`src/rtl/wb_arbiter_pkg.sv`:
```
// Shared CPU package for the writeback arbiter.
// Holds the register-file geometry constants and the load-buffer entry type.
package wb_arbiter_pkg;

   localparam int REG_W      = 16;
   localparam int REG_ADDR_W = 3;
   localparam int NUM_REGS   = 8;

   // One buffered load result: destination register plus data.
   typedef struct packed {
      logic [REG_ADDR_W-1:0] rd;
      logic [REG_W-1:0]      data;
   } ld_entry_t;

endpackage

```
`src/rtl/wb_arbiter_if.sv`:
```
// Bus bundle for the writeback arbiter.
// master modport: the surrounding pipeline (drives ALU/load/issue inputs,
//                 observes the register-file write port and status).
// slave modport : the arbiter itself.
interface wb_arbiter_if;
   import wb_arbiter_pkg::*;

   logic                  alu_valid;
   logic [REG_ADDR_W-1:0] alu_rd;
   logic [REG_W-1:0]      alu_data;

   logic                  mem_valid;
   logic                  mem_ready;
   logic [REG_ADDR_W-1:0] mem_rd;
   logic [REG_W-1:0]      mem_data;

   logic                  issue_valid;
   logic [REG_ADDR_W-1:0] issue_rd;

   logic                  wen;
   logic [REG_ADDR_W-1:0] waddr;
   logic [REG_W-1:0]      wdata;
   logic [NUM_REGS-1:0]   busy;
   logic                  waw_err;

   modport master (
      output alu_valid, alu_rd, alu_data,
      output mem_valid, mem_rd, mem_data,
      output issue_valid, issue_rd,
      input  mem_ready, wen, waddr, wdata, busy, waw_err
   );

   modport slave (
      input  alu_valid, alu_rd, alu_data,
      input  mem_valid, mem_rd, mem_data,
      input  issue_valid, issue_rd,
      output mem_ready, wen, waddr, wdata, busy, waw_err
   );

endinterface

```
`src/rtl/wb_fifo.sv`:
```
// Load-result buffer for the writeback arbiter.
// Ports: clk, rst_n (async active-low), push/din (write), pop (read),
//        head (current oldest entry, valid when !empty), full, empty.
// A push while full is only honoured if a pop happens in the same cycle.
module wb_fifo
   import wb_arbiter_pkg::*;
#(
   parameter int DEPTH = 2
) (
   input  logic      clk,
   input  logic      rst_n,
   input  logic      push,
   input  logic      pop,
   input  ld_entry_t din,
   output ld_entry_t head,
   output logic      full,
   output logic      empty
);

   localparam int PTR_W = (DEPTH > 1) ? $clog2(DEPTH) : 1;
   localparam int CNT_W = PTR_W + 1;

   ld_entry_t        mem [DEPTH];
   logic [PTR_W-1:0] wr_ptr_reg;
   logic [PTR_W-1:0] rd_ptr_reg;
   logic [CNT_W-1:0] count_reg;
   logic             push_ok;
   logic             pop_ok;

   assign empty   = (count_reg == '0);
   assign full    = (count_reg == CNT_W'(DEPTH));
   assign pop_ok  = pop && !empty;
   assign push_ok = push && (!full || pop_ok);
   assign head    = mem[rd_ptr_reg];

   // DEPTH is a power of two, so pointer overflow is the modulo wrap.
   always_ff @(posedge clk or negedge rst_n) begin
      if (!rst_n) begin
         wr_ptr_reg <= '0;
         rd_ptr_reg <= '0;
         count_reg  <= '0;
      end else begin
         if (push_ok) wr_ptr_reg <= wr_ptr_reg + 1'b1;
         if (pop_ok)  rd_ptr_reg <= rd_ptr_reg + 1'b1;
         if (push_ok && !pop_ok)
            count_reg <= count_reg + 1'b1;
         else if (pop_ok && !push_ok)
            count_reg <= count_reg - 1'b1;
      end
   end

   // Storage needs no reset: entries are only visible through count_reg.
   always_ff @(posedge clk) begin
      if (push_ok) mem[wr_ptr_reg] <= din;
   end

endmodule

```
`src/rtl/wb_arbiter.sv`:
```
// Writeback arbiter: merges ALU results and buffered load results onto a
// single registered register-file write port, tracks pending loads in a
// per-register scoreboard and flags ALU writes to registers still awaiting
// a load (sticky waw_err).
// Ports: clk, rst_n (async active-low), bus (wb_arbiter_if.slave).
module wb_arbiter
   import wb_arbiter_pkg::*;
#(
   parameter int FIFO_DEPTH = 2
) (
   input  logic         clk,
   input  logic         rst_n,
   wb_arbiter_if.slave  bus
);

   logic      push;
   logic      pop;
   logic      full;
   logic      empty;
   ld_entry_t din;
   ld_entry_t head;

   logic                  wen_reg,     wen_next;
   logic [REG_ADDR_W-1:0] waddr_reg,   waddr_next;
   logic [REG_W-1:0]      wdata_reg,   wdata_next;
   logic [NUM_REGS-1:0]   busy_reg,    busy_next;
   logic                  waw_err_reg, waw_err_next;
   logic [NUM_REGS-1:0]   set_vec;
   logic [NUM_REGS-1:0]   clr_vec;

   assign bus.mem_ready = !full;
   assign push          = bus.mem_valid && !full;
   // The ALU has no backpressure, so loads only drain in ALU-idle cycles.
   assign pop           = !bus.alu_valid && !empty;
   assign din.rd        = bus.mem_rd;
   assign din.data      = bus.mem_data;

   wb_fifo #(
      .DEPTH (FIFO_DEPTH)
   ) u_fifo (
      .clk   (clk),
      .rst_n (rst_n),
      .push  (push),
      .pop   (pop),
      .din   (din),
      .head  (head),
      .full  (full),
      .empty (empty)
   );

   // Register 0 is never tracked.
   assign set_vec[0] = 1'b0;
   assign clr_vec[0] = 1'b0;
   generate
      for (genvar gi = 1; gi < NUM_REGS; gi++) begin : g_score
         assign set_vec[gi] = bus.issue_valid && (bus.issue_rd == REG_ADDR_W'(gi));
         assign clr_vec[gi] = pop && (head.rd == REG_ADDR_W'(gi));
      end
   endgenerate

   always_comb begin
      wen_next     = 1'b0;
      waddr_next   = waddr_reg;
      wdata_next   = wdata_reg;
      waw_err_next = waw_err_reg;
      if (bus.alu_valid) begin
         wen_next   = (bus.alu_rd != '0);
         waddr_next = bus.alu_rd;
         wdata_next = bus.alu_data;
         if ((bus.alu_rd != '0) && busy_reg[bus.alu_rd])
            waw_err_next = 1'b1;
      end else if (!empty) begin
         wen_next   = (head.rd != '0);
         waddr_next = head.rd;
         wdata_next = head.data;
      end
      // Clear first, then set, so a coinciding issue keeps the bit set.
      busy_next = (busy_reg & ~clr_vec) | set_vec;
   end

   always_ff @(posedge clk or negedge rst_n) begin
      if (!rst_n) begin
         wen_reg     <= 1'b0;
         waddr_reg   <= '0;
         wdata_reg   <= '0;
         busy_reg    <= '0;
         waw_err_reg <= 1'b0;
      end else begin
         wen_reg     <= wen_next;
         waddr_reg   <= waddr_next;
         wdata_reg   <= wdata_next;
         busy_reg    <= busy_next;
         waw_err_reg <= waw_err_next;
      end
   end

   assign bus.wen     = wen_reg;
   assign bus.waddr   = waddr_reg;
   assign bus.wdata   = wdata_reg;
   assign bus.busy    = busy_reg;
   assign bus.waw_err = waw_err_reg;

endmodule

```
`src/flat_wrapper.sv`:
```
// flat-port wrapper written by rule: the top's interface ports become plain ports
module wb_arbiter_flat import wb_arbiter_pkg::*;
#(
   parameter int FIFO_DEPTH = 2
)
  (clk, rst_n, bus_alu_valid, bus_alu_rd, bus_alu_data, bus_mem_valid, bus_mem_rd, bus_mem_data, bus_issue_valid, bus_issue_rd, bus_mem_ready, bus_wen, bus_waddr, bus_wdata, bus_busy, bus_waw_err);
  wb_arbiter_if bus_i ();
  input  logic clk;
  input  logic rst_n;
  input wire logic [$bits(bus_i.alu_valid)-1:0] bus_alu_valid;
  input wire logic [$bits(bus_i.alu_rd)-1:0] bus_alu_rd;
  input wire logic [$bits(bus_i.alu_data)-1:0] bus_alu_data;
  input wire logic [$bits(bus_i.mem_valid)-1:0] bus_mem_valid;
  input wire logic [$bits(bus_i.mem_rd)-1:0] bus_mem_rd;
  input wire logic [$bits(bus_i.mem_data)-1:0] bus_mem_data;
  input wire logic [$bits(bus_i.issue_valid)-1:0] bus_issue_valid;
  input wire logic [$bits(bus_i.issue_rd)-1:0] bus_issue_rd;
  output wire logic [$bits(bus_i.mem_ready)-1:0] bus_mem_ready;
  output wire logic [$bits(bus_i.wen)-1:0] bus_wen;
  output wire logic [$bits(bus_i.waddr)-1:0] bus_waddr;
  output wire logic [$bits(bus_i.wdata)-1:0] bus_wdata;
  output wire logic [$bits(bus_i.busy)-1:0] bus_busy;
  output wire logic [$bits(bus_i.waw_err)-1:0] bus_waw_err;
  assign bus_i.alu_valid = bus_alu_valid;
  assign bus_i.alu_rd = bus_alu_rd;
  assign bus_i.alu_data = bus_alu_data;
  assign bus_i.mem_valid = bus_mem_valid;
  assign bus_i.mem_rd = bus_mem_rd;
  assign bus_i.mem_data = bus_mem_data;
  assign bus_i.issue_valid = bus_issue_valid;
  assign bus_i.issue_rd = bus_issue_rd;
  assign bus_mem_ready = bus_i.mem_ready;
  assign bus_wen = bus_i.wen;
  assign bus_waddr = bus_i.waddr;
  assign bus_wdata = bus_i.wdata;
  assign bus_busy = bus_i.busy;
  assign bus_waw_err = bus_i.waw_err;
  wb_arbiter #(.FIFO_DEPTH(FIFO_DEPTH)) u_core (.clk(clk), .rst_n(rst_n), .bus(bus_i));
endmodule
```
`config.mk`:
```
export PLATFORM = ihp-sg13g2
export DESIGN_NAME = wb_arbiter_flat
export DESIGN_NICKNAME = d
export VERILOG_FILES = /design/src/rtl/wb_arbiter_pkg.sv /design/src/rtl/wb_arbiter_if.sv /design/src/rtl/wb_fifo.sv /design/src/rtl/wb_arbiter.sv /design/src/flat_wrapper.sv
export SDC_FILE = /design/constraint.sdc
export NUM_CORES = 1
export LEC_CHECK = 0
export ABC_AREA = 0
export BUFFER_PORTS_ARGS = -buffer_cell sg13g2_buf_2
export CAP_MARGIN = 20
export CORE_MARGIN = 25
export CORE_UTILIZATION = 50
export DETAILED_ROUTE_END_ITERATION = 6
export PLACE_DENSITY = 0.76
export SYNTH_ARGS = -nofsm -noshare
export SYNTH_HDL_FRONTEND = slang
export SYNTH_SLANG_ARGS = --single-unit
export TNS_END_PERCENT = 10
```
`constraint.sdc`:
```
create_clock -name clk -period 1.5 [get_ports clk]
set_input_delay 0.075 -clock clk [delete_from_list [all_inputs] [get_ports clk]]
set_output_delay 0.075 -clock clk [all_outputs]
set_load 0.02 [all_outputs]
```
`ihp-sg13g2_excerpts/config.mk`:
```
# From ihp-sg13g2/config.mk (excerpt)
# The design's config.mk overrides what is set with ?=.
export DONT_USE_CELLS += \
sg13g2_lgcp_1 \
sg13g2_sighold \
sg13g2_slgcp_1 \
sg13g2_dfrbp_2
export IO_PLACER_V ?= Metal2
export IO_PLACER_H ?= Metal3
export MIN_ROUTING_LAYER    ?= Metal2
export MAX_ROUTING_LAYER    ?= Metal5
```
`ihp-sg13g2_excerpts/tech.lef`:
```
# From ihp-sg13g2/lef/sg13g2_tech.lef (excerpt)
LAYER Metal1
  TYPE ROUTING ;
  DIRECTION HORIZONTAL ;
  PITCH 0.42 ;
  WIDTH 0.16 ;
END Metal1
LAYER Metal2
  TYPE ROUTING ;
  DIRECTION VERTICAL ;
  PITCH 0.48 ;
  WIDTH 0.20 ;
END Metal2
LAYER Metal3
  TYPE ROUTING ;
  DIRECTION HORIZONTAL ;
  PITCH 0.42 ;
  WIDTH 0.20 ;
END Metal3
LAYER Metal4
  TYPE ROUTING ;
  DIRECTION VERTICAL ;
  PITCH 0.48 ;
  WIDTH 0.20 ;
END Metal4
LAYER Metal5
  TYPE ROUTING ;
  DIRECTION HORIZONTAL ;
  PITCH 0.42 ;
  WIDTH 0.20 ;
END Metal5
# From ihp-sg13g2/lef/sg13g2_stdcell.lef (excerpt)
SITE CoreSite
  CLASS CORE ;
  SIZE 0.48 BY 3.78 ;
END CoreSite
```
`ihp-sg13g2_excerpts/setRC.tcl`:
```
# From ihp-sg13g2/setRC.tcl (excerpt)
# kohm/um and pF/um, for estimates until the routed wires are extracted.
set_layer_rc -layer Metal2 -resistance 2.53519E-03 -capacitance 1.69121E-04
set_layer_rc -layer Metal3 -resistance 1.54329E-03 -capacitance 1.82832E-04
set_layer_rc -layer Metal4 -resistance 6.31424E-04 -capacitance 1.66454E-04
set_layer_rc -layer Metal5 -resistance 6.84051E-04 -capacitance 8.57431E-05
set_wire_rc -signal -resistance 2.07259E-03 -capacitance 1.73072E-04
set_wire_rc -clock -resistance 2.48603E-03 -capacitance 1.44812E-04
```
`ihp-sg13g2_excerpts/cells.lib`:
```
/* Excerpt of the cell library that the flow read, with its values unchanged. It holds, for a
   selection of cell families, the type with the most instances after synthesis of run 1. Some cells
   of the worst setup path after layout of run 1 are included. Some of that path's arcs have their
   delay table, with only the index points near the path's slews and loads. Where several tables fit
   an arc's edges, the slowest sets its delay; tables that set no delay on this path are left out.
   Further tables are examples, with their first few index points only. Everything else is left out.
   */
/* ihp-sg13g2/lib/sg13g2_stdcell_typ_1p20V_25C.lib */
library (sg13g2_stdcell_typ_1p20V_25C) {
  delay_model : table_lookup;
  capacitive_load_unit (1,pf);
  leakage_power_unit : "1pW";
  time_unit : "1ns";
  voltage_unit : "1V";
  nom_temperature : 25;
  nom_voltage : 1.2;
  operating_conditions (sg13g2_stdcell_typ_1p20V_25C) {
    process : 1;
    temperature : 25;
    voltage : 1.2;
  }
  lu_table_template (TIMING_DELAY_7x7ds1) {
    variable_1 : input_net_transition;
    variable_2 : total_output_net_capacitance;
  }
  power_lut_template (passive_POWER_7x1ds1) {
    variable_1 : input_transition_time;
  }
  cell (sg13g2_a21oi_1) {
    area : 9.072;
    cell_leakage_power : 114.477;
    pin (Y) {
      direction : "output";
      function : "!((A1*A2)+B1)";
    }
    pin (A1) {
      direction : "input";
      capacitance : 0.00301392;
    }
    pin (A2) {
      direction : "input";
      capacitance : 0.00304949;
    }
    pin (B1) {
      direction : "input";
      capacitance : 0.00287829;
    }
  }
  cell (sg13g2_a22oi_1) {
    area : 10.8486;
    pin (Y) {
      direction : "output";
      function : "!((A1*A2)+(B1*B2))";
      timing () {
        related_pin : "A2";
        timing_sense : negative_unate;
        timing_type : combinational;
        when : "(A1 * B1)";
        cell_fall (TIMING_DELAY_7x7ds1) {
          index_1 ("0.0186, 0.0966");
          index_2 ("0.001, 0.0234");
          values ( \
            "0.0483823, 0.143352", \
            "0.0785711, 0.180684" \
          );
        }
      }
    }
    pin (A1) {
      direction : "input";
      capacitance : 0.00310361;
    }
    pin (A2) {
      direction : "input";
      capacitance : 0.00309569;
    }
    pin (B1) {
      direction : "input";
      capacitance : 0.00303787;
    }
    pin (B2) {
      direction : "input";
      capacitance : 0.00301539;
    }
  }
  cell (sg13g2_and2_1) {
    area : 9.072;
    pin (X) {
      direction : "output";
      function : "(A*B)";
      timing () {
        related_pin : "A";
        timing_sense : positive_unate;
        timing_type : combinational;
        cell_rise (TIMING_DELAY_7x7ds1) {
          index_1 ("0.0186, 0.0966");
          index_2 ("0.001, 0.0234, 0.039");
          values ( \
            "0.0662975, 0.135082, 0.178785", \
            "0.0984872, 0.168245, 0.211872" \
          );
        }
      }
    }
    pin (A) {
      direction : "input";
      capacitance : 0.00254256;
    }
    pin (B) {
      direction : "input";
      capacitance : 0.00253612;
    }
  }
  cell (sg13g2_dfrbpq_1) {
    area : 48.9888;
    cell_leakage_power : 510.516;
    pin (Q) {
      direction : "output";
      function : "IQ";
      timing () {
        related_pin : "CLK";
        timing_sense : non_unate;
        timing_type : rising_edge;
        cell_rise (TIMING_DELAY_7x7ds1) {
          index_1 ("0.0186, 0.0966");
          index_2 ("0.001, 0.0234, 0.039");
          values ( \
            "0.156312, 0.221556, 0.264872", \
            "0.193883, 0.259702, 0.303134" \
          );
        }
      }
    }
    pin (CLK) {
      direction : "input";
      capacitance : 0.00276968;
      internal_power () {
        rise_power (passive_POWER_7x1ds1) {
          index_1 ("0.0186, 0.0966");
          values ( \
            "0.0110468, 0.0106605" \
          );
        }
      }
    }
    pin (D) {
      direction : "input";
      capacitance : 0.00141962;
    }
    pin (RESET_B) {
      direction : "input";
      capacitance : 0.00508666;
    }
    ff (IQ,IQN) {
      clear : "RESET_B'";
      clocked_on : "CLK";
      next_state : "D";
    }
  }
  cell (sg13g2_dlygate4sd3_1) {
    area : 16.3296;
    pin (X) {
      direction : "output";
      function : "A";
      timing () {
        related_pin : "A";
        timing_sense : positive_unate;
        timing_type : combinational;
        cell_fall (TIMING_DELAY_7x7ds1) {
          index_1 ("0.0186, 0.0966");
          index_2 ("0.001, 0.0234");
          values ( \
            "0.35893, 0.437052", \
            "0.402075, 0.480173" \
          );
        }
      }
    }
    pin (A) {
      direction : "input";
      capacitance : 0.00150175;
    }
  }
  cell (sg13g2_mux2_1) {
    area : 18.144;
    cell_leakage_power : 246.339;
    pin (X) {
      direction : "output";
      function : "(!S*A0)+(S*A1)";
    }
    pin (A0) {
      direction : "input";
      capacitance : 0.00278055;
    }
    pin (A1) {
      direction : "input";
      capacitance : 0.00288461;
    }
    pin (S) {
      direction : "input";
      capacitance : 0.00505031;
    }
  }
  cell (sg13g2_nand2_1) {
    area : 7.2576;
    cell_leakage_power : 81.2456;
    pin (Y) {
      direction : "output";
      function : "!(A*B)";
    }
    pin (A) {
      direction : "input";
      capacitance : 0.00288593;
    }
    pin (B) {
      direction : "input";
      capacitance : 0.00297812;
    }
  }
  cell (sg13g2_o21ai_1) {
    area : 9.072;
    cell_leakage_power : 126.64;
    pin (Y) {
      direction : "output";
      function : "!((A1+A2)*B1)";
      timing () {
        related_pin : "A2";
        timing_sense : negative_unate;
        timing_type : combinational;
        cell_rise (TIMING_DELAY_7x7ds1) {
          index_1 ("0.0186, 0.0966, 0.174");
          index_2 ("0.001, 0.0234");
          values ( \
            "0.0584838, 0.216364", \
            "0.0878974, 0.251992", \
            "0.108542, 0.286795" \
          );
        }
      }
      timing () {
        related_pin : "B1";
        timing_sense : negative_unate;
        timing_type : combinational;
        when : "(!A1 * A2)";
        cell_fall (TIMING_DELAY_7x7ds1) {
          index_1 ("0.0966, 0.174, 0.3294");
          index_2 ("0.001, 0.0234, 0.039");
          values ( \
            "0.0513187, 0.164905, 0.230136", \
            "0.0623565, 0.198658, 0.268314", \
            "0.0764785, 0.250706, 0.332275" \
          );
        }
      }
    }
    pin (A1) {
      direction : "input";
      capacitance : 0.00337155;
    }
    pin (A2) {
      direction : "input";
      capacitance : 0.0033406;
    }
    pin (B1) {
      direction : "input";
      capacitance : 0.00320963;
    }
  }
}
```
; ---- Cells and area after synthesis of run 1, for the excerpt's cell types
[synth_cell_usage]
columns = cell_type, n, area_um2
row1 = dfrbpq_1, 70, 3429.2
row2 = mux2_1, 57, 1034.2
row3 = o21ai_1, 31, 281.2
row4 = nand2_1, 29, 210.5
row5 = a21oi_1, 17, 154.2
row6 = and2_1, 17, 154.2
row7 = a22oi_1, 6, 65.1
row8 = types not in the excerpt (22), 56, 549.8
row9 = total, 283, 5878.4

; ---- Worst setup path after layout of run 1, arc by arc
; With extracted wires. A load is pins plus wire; the timer also models wire resistance, so a delay can differ from the table's value at that load.
[layout_launch]
path_kind = register to register
launch_clock_arrival_ns = 0.3297
[layout_path_arcs]
columns = cell_type, pins, edges, input_wire_delay_ns, in_slew_ns, fanout, load_cap_pF, cell_delay_ns, out_arrival_ns
row1 = dfrbpq_1, CLK to Q, rise to rise, 0.0000, 0.0341, 2, 0.0100, 0.1900, 0.5198
row2 = buf_2, A to X, rise to rise, 0.0001, 0.0501, 8, 0.0377, 0.1276, 0.6475
row3 = buf_4, A to X, rise to rise, 0.0004, 0.0859, 7, 0.0457, 0.1434, 0.7913
row4 = and2_1, A to X, rise to rise, 0.0002, 0.0618, 3, 0.0159, 0.1300, 0.9215
row5 = a22oi_1, A2 to Y, rise to fall, 0.0002, 0.0754, 2, 0.0101, 0.1108, 1.0325
row6 = o21ai_1, A2 to Y, fall to rise, 0.0001, 0.0911, 1, 0.0071, 0.1304, 1.1630
row7 = o21ai_1, B1 to Y, rise to fall, 0.0001, 0.1135, 1, 0.0040, 0.0697, 1.2327
row8 = dlygate4sd3_1, A to X, fall to fall, 0.0000, 0.0510, 1, 0.0038, 0.3868, 1.6196
[layout_path_end]
arrival_ns = 1.6196
t_required_ns = 1.7114
path_slack_ns = 0.0918

==> metrics.md, run 1 <==
| Metric | Value |
|---|---|
| CP Launch Point | `u_core.u_fifo.rd_ptr_reg$_DFFE_PN0P_` |
| Finished Layout Cells | `473` |
| Comb pwr share | `26.9%` |
| Reg2reg start | `u_core.u_fifo.rd_ptr_reg$_DFFE_PN0P_` |
| Average size of a mapped cell | `20.8 µm²` |
| WHS | `0.0197 ns` |
| Initial Utilization | `51.7%` |
| DRT Pass-1 Iters | `4` |
| Tapcell Cnt | `0` |
| Routed Wire Length | `12500 µm` |
| Area of the multi-input gates | `2240 µm²` |
| Vias/cell | `5.57` |
| Max-fanout violation count | `1` |
| DR DRC count | `0` |
| Metal4 WL post-DR | `387 µm` |
| R2R Setup Slk | `0.09 ns` |
| Outcome | `finished, violations left` |
| Sw frac | `23.6%` |
| Synth-to-layout area growth | `36.0%` |
| Final Hold Vio Count | `0` |
| Sink Count | `70` |
| DIE AREA | `25100 µm²` |
| Failing checks | `max-fanout violations` |
| WL Metal3 | `5110 µm` |
| Crit path capture | `u_core.bus.busy[3]$_DFF_PN0_` |
| Startpoint Class | `flop` |
| First-pass GRT wire length | `19300 µm` |
| Final antenna-violating net count | `0` |
| Worst-case reg-to-reg path depth | `7` |
| R2R Path End | `u_core.bus.busy[3]$_DFF_PN0_` |
| Internal cell power | `5.58 mW` |
| Worst slew pin tran | `0.283 ns` |
| Drt initial violations | `209` |
| Endpoints failing setup | `0` |
| Num rows | `28` |
| Die X | `158 µm` |
| Filler instances | `511` |
| Share of layout cells above drive strength 1 | `21.1%` |
| Max Buffers Root-to-Sink | `2` |
| Largest register FFs | `38` |
| Min Tclk post-route | `1.41 ns` |
| Total grt overflow | `0` |
| CTS Buf Count | `17` |
| Reg power frac | `54.9%` |
| Min-Delay Path Class | `input pin to flop` |
| Placed Cells | `403` |
| Clk root buf | `buf_4` |
| IO Count | `76` |
| Die height | `158 µm` |
| Post-Synthesis Cells | `283` |
| Cell accounting for the most synthesized area | `dfrbpq_1` |
| Top post-synthesis cells by area | `dfrbpq_1, mux2_1, o21ai_1, nand2_1, a21oi_1` |
| Routability cong. | `0.503` |
| Relative slew slack | `88.7%` |
| FMAX | `710 MHz` |
| Max rail drop VDD | `8.17 mV` |
| Pleak | `275 nW` |
| Sequential share of the synthesized area | `58.3%` |
| Port bufs | `74` |
| Synth Cell Area | `5880 µm²` |
| WL Metal2 | `6980 µm` |
| Vias in the first global route | `2761` |
| Clock power share | `18.2%` |
| Post-route clock period utilization | `93.9%` |
| Crit end category | `flop` |
| Fin. max-slew vios | `0` |
| Worst endpoint required time | `1.71 ns` |
| RSZ-0062 raised after global routing | `no` |
| Largest net degree at the start of global routing | `17` |
| Synth Warn # | `1` |
| H-tree depth | `4` |
| Register area | `3430 µm²` |
| Worst skew pair latency | `0.33 ns` |
| N_diodes | `0` |
| Skew final | `0.00424 ns` |
| Flops & latches, synth | `70` |
| Initial antenna violation count | `0` |
| CP Data Arrival Time | `1.62 ns` |
| Final Net Count | `511` |
| Synth unique cells | `29` |
| Crit path kind | `flop to flop` |
| HPWL after detailed placement | `9110 µm` |
| Core footprint | `11400 µm²` |
| Top cell type's share of synthesized area | `58.3%` |
| WL/cell | `26.4 µm` |
| P_sw | `1.72 mW` |
| Vias post-DR | `2636` |
| PD cells | `913 nW/µm²` |
| Clock slew at reported path FFs | `0.03 ns` |
| CP max FO | `8` |
| Post-CTS setup buffers | `0` |
| TNS Setup | `0 ns` |
| CTS tree | `built` |
| All-Layer GR Usage | `6.82%` |
| Max cap viols | `0` |
[metrics by stage]
step                      utilization [%]  instance area (µm²)  worst slack [ns]  power [mW]
final                                70.2                 7990            0.0918        7.30
after floorplan                         -                 6150             0.476        5.28
after global routing                 70.2                 7990           0.00606        7.65
after detailed placement             60.1                 6840             0.275        5.86
after CTS                            70.0                 7970            0.0444        7.30
after global placement               60.1                 6840             0.358        5.80
[layer usage]
| metal | global-route usage [%] | share of wire, % |
|---|---|---|
| Metal2 | 18.0 | 56 |
| Metal3 | 10.1 | 41 |
| Metal5 | 0 | 0.0080 |
| Metal4 | 0.0529 | 3.1 |
[how the worst min path moves through the flow]
stage,start,cells past startpoint,to
floorplan,rst_n,0,u_core.bus.busy[1]$_DFF_PN0_
global placement,u_core.bus.waw_err$_DFFE_PN0P_,2,u_core.bus.waw_err$_DFFE_PN0P_
detailed placement,u_core.bus.wdata[15]$_DFFE_PN0P_,2,u_core.bus.wdata[15]$_DFFE_PN0P_
CTS,bus_alu_data[10],4,u_core.bus.wdata[10]$_DFFE_PN0P_
global route,bus_alu_data[9],4,u_core.bus.wdata[9]$_DFFE_PN0P_
finish,bus_alu_data[5],4,u_core.bus.wdata[5]$_DFFE_PN0P_
[cells by family (layout without fill, tap and decap cells)]
logic type | count (synthesis) | count (layout) | share of synthesized area [%]
flops | 70 | 70 | 58.3
xor+xnor | 2 | 2 | 0.494
compound gates | 57 | 57 | 9.19
simple gates | 75 | 75 | 10.8
other cells | 2 | 39 | 0.247
buf+inv | 20 | 173 | 3.33
mux | 57 | 57 | 17.6
[synthesized netlist by cell type]
master and count:
a21o_1 2, a21oi_1 17, a221oi_1 1, a22oi_1 6, and2_1 17, buf_1 8
buf_2 2, buf_4 3, buf_8 2, dfrbpq_1 70, inv_1 4, inv_2 1
mux2_1 57, nand2_1 29, nand2b_1 6, nand3_1 4, nand3b_1 1, nand4_1 3
nor2_1 4, nor2_2 1, nor2b_1 6, nor3_1 1, o21ai_1 31, or2_1 2
or3_1 1, tiehi 1, tielo 1, xnor2_1 1, xor2_1 1
[placed cells by master, fill, tap and decap left out]
master	netlist	routed
xnor2_1	1	1
dlygate4sd3_1	0	43
tiehi	1	38
nand3b_1	1	1
nand2_1	29	29
nor2_1	4	4
inv_2	1	1
and2_1	17	17
a22oi_1	6	6
dfrbpq_1	70	70
nor2_2	1	1
nand2b_1	6	6
mux2_1	57	57
xor2_1	1	1
nand4_1	3	3
nor3_1	1	1
a221oi_1	1	1
buf_2	2	80
buf_1	8	17
inv_1	4	14
nor2b_1	6	6
o21ai_1	31	31
or2_1	2	2
or3_1	1	1
tielo	1	1
a21o_1	2	2
a21oi_1	17	17
buf_4	3	2
buf_8	2	16
nand3_1	4	4
[final cells by class]
type                            count  share of cell area, %
Clock buffer                       17                   4.90
Clock inverter                     10                  0.681
Inverter                            5                  0.363
Multi-Input combinational cell    191                   28.0
Sequential cell                    70                   42.9
Tie cell                           39                   3.54
Timing Repair Buffer              141                   19.6
[timing repair]
action | in CTS | in global routing
gates resized for setup | 0 | 2
hold buffers | 42 | 1
endpoints found under the hold margin | 61 | 1
setup endpoints to repair | 0 | 2
[worst max-delay path, cell delays in order, from the launching register on]
cell	delay [ns]
dfrbpq_1	0.19
buf_2	0.13
buf_4	0.14
and2_1	0.13
a22oi_1	0.11
o21ai_1	0.13
o21ai_1	0.07
dlygate4sd3_1	0.39
[power groups by stage]
stage	Clock (mW)	Combinational, mW	Sequential (mW)
finish	1.33	1.96	4.01
global route	1.43	2.13	4.09
CTS	1.35	1.95	4.01
detailed placement	0	1.83	4.03
global placement	0	1.80	4.00
floorplan	0	1.19	4.09
Note: power is estimated with default switching activity, not from simulation.
==> run 2, diff against run 1 <==
CTS_BUF_LIST = sg13g2_buf_4 sg13g2_buf_8 sg13g2_buf_16   (was default)
GPL_ROUTABILITY_DRIVEN = 0   (was default)
==> run 2 against run 1 <==
Compared with the run above:
- the run still ends with max-fanout violations unresolved
- total power rose by 13%
- worst hold slack improved by 0.16 ns
- global-route usage increased by 0.36 points
- non-clock buffer count up 6
- clock skew rose by 0.0062 ns
- sequential power is essentially flat
- cell area increased by 5.6%
- via count increased by 3.3%
- sequential share of layout area decreased by 2.3 points
- combinational power barely moved
- cell count is 1.3% higher
- largest cell class unchanged
- highest routed layer is now Metal4
==> metrics.md, run 2 (synthesized netlist as in run 1, its figures left out) <==
| Metric | Value |
|---|---|
| Vias post-DR | `2722` |
| All-Layer GR Usage | `7.18%` |
| HPWL after detailed placement | `9110 µm` |
| Drt initial violations | `167` |
| Register area | `3430 µm²` |
| Clock power share | `27.6%` |
| Fin. max-slew vios | `0` |
| Max-fanout violation count | `1` |
| Pleak | `264 nW` |
| WL Metal2 | `7350 µm` |
| Initial Utilization | `51.7%` |
| Final WS setup | `0.0857 ns` |
| Metal3 usage | `10.5%` |
| Vias in the first global route | `2843` |
| Share of layout cells above drive strength 1 | `20.9%` |
| Largest register FFs | `38` |
| FMAX | `707 MHz` |
| Worst skew pair latency | `0.46 ns` |
| Clock slew at reported path FFs | `0.04 ns` |
| Min Tclk post-route | `1.41 ns` |
| Post-CTS setup buffers | `0` |
| Min-Delay Path Class | `input pin to flop` |
| CP max FO | `8` |
| Sw frac | `22.7%` |
| Worst-case reg-to-reg path depth | `7` |
| Metal4 WL post-DR | `630 µm` |
| First-pass GRT wire length | `20200 µm` |
| Post-route cell area | `8440 µm²` |
| Largest net degree at the start of global routing | `17` |
| WL/cell | `27.5 µm` |
| GR Layer Usage Metal4 | `0.599%` |
| Failing checks | `max-fanout violations` |
| Core footprint | `11400 µm²` |
| Internal cell power | `6.40 mW` |
| Filler instances | `461` |
| Vias/cell | `5.68` |
| Synth-to-layout area growth | `43.5%` |
| Startpoint Class | `flop` |
| Max cap viols | `0` |
| Pre-CTS setup slack | `0.275 ns` |
| Sink Count | `70` |
| Area of the multi-input gates | `2240 µm²` |
| Most frequent cells in the layout | `buf_2, dfrbpq_1, mux2_1` |
| Max rail drop VDD | `7.63 mV` |
| Tapcell Cnt | `0` |
| Reg power frac | `48.4%` |
| Port bufs | `74` |
| CP Data Arrival Time | `1.76 ns` |
| Outcome | `finished, violations left` |
| R2R Path End | `u_core.bus.busy[6]$_DFF_PN0_` |
| Num rows | `28` |
| PD cells | `981 nW/µm²` |
| Final Net Count | `517` |
| GR peak layer | `Metal2` |
| CTS tree | `built` |
| Skew final | `0.0105 ns` |
| Final antenna-violating net count | `0` |
| DR DRC count | `0` |
| Hold_sp | `bus_mem_data[12]` |
| Comb pwr share | `24.0%` |
| Worst hold stages | `3` |
| GR Util Metal2 | `18.6%` |
| Relative slew slack | `86.9%` |
| IO Count | `76` |
| H-tree depth | `4` |
| Placed Cells | `403` |
| Worst Hold End | `u_core.u_fifo.mem[1][12]$_DFFE_PP_` |
| R2R Setup Slk | `0.09 ns` |
| Max Buffers Root-to-Sink | `2` |
| Reg2reg start | `u_core.u_fifo.rd_ptr_reg$_DFFE_PN0P_` |
| WL Metal3 | `5200 µm` |
| Routed Wire Length | `13200 µm` |
| Clk root buf | `buf_4` |
| P_sw | `1.88 mW` |
| Endpoints failing setup | `0` |
| Die X | `158 µm` |
| Total Power | `8.28 mW` |
| CTS Buf Count | `17` |
| TNS Setup | `0 ns` |
| Crit end category | `flop` |
| Finished Layout Cells | `479` |
| Total grt overflow | `0` |
| RSZ-0062 raised after global routing | `no` |
| Crit path kind | `flop to flop` |
| Post-route clock period utilization | `94.3%` |
| Die height | `158 µm` |
| Initial antenna violation count | `0` |
| Commonest non-fill, non-tap cell in the layout | `buf_2` |
| Worst slew pin tran | `0.328 ns` |
| Placed Area | `6840 µm²` |
| Worst endpoint required time | `1.84 ns` |
| DIE AREA | `25100 µm²` |
| Final Hold Vio Count | `0` |
| N_diodes | `0` |
| DRT Pass-1 Iters | `4` |
[run 2: critical path, stage by stage (launching register included)]
cell	delay, ns
dfrbpq_1	0.19
buf_2	0.13
buf_4	0.14
and2_1	0.12
a22oi_1	0.12
o21ai_1	0.12
o21ai_1	0.08
dlygate4sd3_1	0.39
[run 2: timing repair]
| action | in CTS | in global routing |
|---|---|---|
| endpoints found under the hold margin | 70 | 0 |
| hold buffers | 49 | 0 |
| endpoints found under the setup margin | 0 | 1 |
| gates resized for setup | 0 | 2 |
[run 2: worst max-delay path by stage]
| stage | start | to | slack [ns] | cells past startpoint |
|---|---|---|---|---|
| after detailed placement | u_core.u_fifo.count_reg[0]$_DFFE_PN0P_ | u_core.u_fifo.mem[0][12]$_DFFE_PP_ | 0.27 | 5 |
| after CTS | u_core.u_fifo.rd_ptr_reg$_DFFE_PN0P_ | u_core.bus.busy[6]$_DFF_PN0_ | 0.04 | 7 |
| after floorplan | u_core.u_fifo.count_reg[0]$_DFFE_PN0P_ | u_core.u_fifo.mem[0][16]$_DFFE_PP_ | 0.48 | 6 |
| after global routing | u_core.u_fifo.rd_ptr_reg$_DFFE_PN0P_ | u_core.bus.busy[6]$_DFF_PN0_ | 0.04 | 7 |
| final | u_core.u_fifo.rd_ptr_reg$_DFFE_PN0P_ | u_core.bus.busy[6]$_DFF_PN0_ | 0.09 | 7 |
| after global placement | u_core.u_fifo.count_reg[0]$_DFFE_PN0P_ | u_core.u_fifo.mem[0][15]$_DFFE_PP_ | 0.36 | 5 |
[run 2: metal layers]
layer	up-vias	share of wire, %
Metal1	1390	-
Metal2	1241	56
Metal3	91	39
Metal4	0	4.8
Metal5	-	0
[run 2: area by class of cell]
class	count	area share [%]
clock buffer	17	8.77
clock inverter	10	0.645
inverter	5	0.344
multi-input combinational	191	26.5
sequential	70	40.6
tie	39	3.35
timing repair buffer	147	19.7
[run 2: stage by stage]
step / hold WS [ns] / utilization, %
after floorplan: 0.172 / -
after global placement: 0.270 / 60.1
after detailed placement: 0.276 / 60.1
after CTS: 0.172 / 74.1
after global routing: 0.159 / 74.2
final: 0.184 / 74.2
[run 2: power groups by stage]
stage	Clock (mW)	Combinational, mW	Sequential (mW)
after global routing	2.40	2.15	4.09
final	2.29	1.98	4.01
after global placement	0	1.80	4.00
after floorplan	0	1.19	4.09
after detailed placement	0	1.83	4.03
after CTS	2.31	1.95	4.01
==> run 3, diff against run 2 <==
CORE_UTILIZATION = 30   (was 50)
PLACE_DENSITY = default   (was 0.76)
REMOVE_ABC_BUFFERS = 1   (was default)
clock period = 1.2 ns   (was 1.5 ns; I/O delays follow)
==> run 3 against run 2 <==
Compared with the run above:
- the run still ends with max-fanout violations unresolved
- critical path depth fell by 2
- total power grew 24%
- via count down 9.3%
- first-iteration DRC count shrank 38%
- worst hold slack lost 0.17 ns
- sequential share of layout area grew 0.85 points
- fmax is 35% higher
- count of clock-buffer cells in the layout unchanged
- utilization decreased by 31 points
- critical path type unchanged
- highest routed layer unchanged
==> metrics.md, run 3 (synthesized netlist as in run 1, its figures left out) <==
| Metric | Value |
|---|---|
| Skew final | `0.0137 ns` |
| Max rail drop VDD | `12.2 mV` |
| Tapcell Cnt | `0` |
| Min Tclk post-route | `1.05 ns` |
| Routed Wire Length | `12600 µm` |
| Max Buffers Root-to-Sink | `2` |
| Placed Area | `6980 µm²` |
| Vias in the first global route | `2735` |
| WL/cell | `27.2 µm` |
| Max-fanout violation count | `1` |
| R2R Path End | `u_core.u_fifo.mem[0][10]$_DFFE_PP_` |
| Reg2reg start | `u_core.u_fifo.count_reg[0]$_DFFE_PN0P_` |
| Max cap viols | `0` |
| First-pass GRT wire length | `18900 µm` |
| IO Count | `76` |
| Outcome | `finished, violations left` |
| Register area | `3430 µm²` |
| Area of the multi-input gates | `2240 µm²` |
| Drt initial violations | `103` |
| Reg power frac | `48.6%` |
| Initial Utilization | `31.0%` |
| Vias/cell | `5.34` |
| Num rows | `36` |
| Clk root buf | `buf_8` |
| Synth-to-layout area growth | `40.6%` |
| PD cells | `1250 nW/µm²` |
| Die height | `190 µm` |
| Clock slew at reported path FFs | `0.03 ns` |
| DRT Pass-1 Iters | `4` |
| Sw frac | `22.4%` |
| CP max FO | `8` |
| All-Layer GR Usage | `4.82%` |
| Initial antenna violation count | `0` |
| N_diodes | `0` |
| Final antenna-violating net count | `0` |
| CP Launch Point | `u_core.u_fifo.count_reg[0]$_DFFE_PN0P_` |
| Final Hold Vio Count | `0` |
| WHS | `0.0121 ns` |
| Final core utilization | `43.6%` |
| Sink Count | `70` |
| Worst endpoint required time | `1.37 ns` |
| Endpoints failing setup | `0` |
| Most frequent cells in the layout | `buf_2, dfrbpq_1, mux2_1` |
| Min-Delay Path Class | `input pin to flop` |
| Worst skew pair latency | `0.30 ns` |
| Total grt overflow | `0` |
| Port bufs | `74` |
| Final Net Count | `500` |
| CTS tree | `built` |
| Internal cell power | `8.00 mW` |
| P_sw | `2.31 mW` |
| Die X | `190 µm` |
| Crit end category | `flop` |
| Commonest non-fill, non-tap cell in the layout | `buf_2` |
| Largest register FFs | `38` |
| Core footprint | `18900 µm²` |
| Largest net degree at the start of global routing | `17` |
| Clock power share | `27.6%` |
| DIE AREA | `36100 µm²` |
| CTS Buf Count | `17` |
| Startpoint Class | `flop` |
| H-tree depth | `4` |
| FMAX | `952 MHz` |
| CP Data Arrival Time | `1.22 ns` |
| Fin. max-slew vios | `0` |
| Crit path capture | `u_core.u_fifo.mem[0][10]$_DFFE_PP_` |
| Failing checks | `max-fanout violations` |
| Placed Cells | `406` |
| Share of layout cells above drive strength 1 | `23.2%` |
| Pleak | `735 nW` |
| Comb pwr share | `23.8%` |
| Relative slew slack | `88.0%` |
| HPWL after detailed placement | `9760 µm` |
| Finished Layout Cells | `462` |
| Worst-case reg-to-reg path depth | `5` |
| Total Power | `10.3 mW` |
| Crit path kind | `flop to flop` |
| DR DRC count | `0` |
| Post-route cell area | `8270 µm²` |
| R2R Setup Slk | `0.15 ns` |
| RSZ-0062 raised after global routing | `yes` |
| Filler instances | `1114` |
| Worst slew pin tran | `0.301 ns` |
| Post-route clock period utilization | `87.5%` |
| Vias post-DR | `2468` |
[run 3: cell types whose count changed in the layout (fill, tap and decap cells not counted)]
cell,change
dlygate4sd3_1,-20
buf_8,+6
buf_1,-3
buf_16,+1
buf_4,-1
nor2_1,-1
nor2_2,+1
[run 3: power groups by stage]
stage               Combinational [mW]  Clock, mW  Sequential, mW
global placement                  2.37          0            5.02
detailed placement                2.40          0            5.05
global route                      2.70       3.00            5.12
floorplan                         1.34          0            5.18
CTS                               2.48       2.90            5.02
finish                            2.45       2.85            5.01
[run 3: cell type report]
cell class / instances / share of cell area [%]
repair buffers: 130 / 17.9
tie cells: 39 / 3.42
multi-input cells: 191 / 27.1
inverters: 5 / 0.351
clock buffers: 17 / 9.06
clock inverters: 10 / 0.658
flip-flops and latches: 70 / 41.5
[run 3: worst max-delay path: stages (launching register included)]
cell and delay, ns:
dfrbpq_1 0.22, nand2b_1 0.13, nand2_1 0.11, nor2_2 0.13
buf_4 0.17, mux2_1 0.17
[run 3: how the worst min path moves through the flow]
stage                    startpoint                                     end  slack (ns)  cells past startpoint
CTS                   bus_alu_valid          u_core.bus.waw_err$_DFFE_PN0P_       0.004                      3
global placement    bus_mem_data[7]       u_core.u_fifo.mem[0][7]$_DFFE_PP_        0.26                      2
detailed placement  bus_mem_data[5]       u_core.u_fifo.mem[0][5]$_DFFE_PP_        0.26                      2
global route          bus_mem_valid  u_core.u_fifo.count_reg[1]$_DFFE_PN0P_       0.002                      3
finish                bus_alu_valid          u_core.bus.waw_err$_DFFE_PN0P_        0.01                      3
floorplan             bus_alu_valid  u_core.u_fifo.count_reg[0]$_DFFE_PN0P_        0.14                      1
[run 3: per-layer routing]
layer	GRT usage, %	vias to the layer above	routed length [µm]
Metal1	-	1354	-
Metal2	11.6	1100	6680
Metal3	8.02	14	5830
Metal4	0	0	38
Metal5	0	-	0
[run 3: metrics by stage]
step | TNS [ns] | setup slack, ns
after floorplan | -8.85 | -0.271
after global placement | 0 | 0.0859
after global routing | -0.0116 | -0.0116
final | 0 | 0.150
after CTS | 0 | 0.0519
after detailed placement | 0 | 0.0624
[run 3: timing repair]
action,4_1_cts,5_1_grt
hold buffers,28,1
endpoints found under the setup margin,0,11
setup buffers,0,0
resized for setup,0,4
endpoints found under the hold margin,52,1
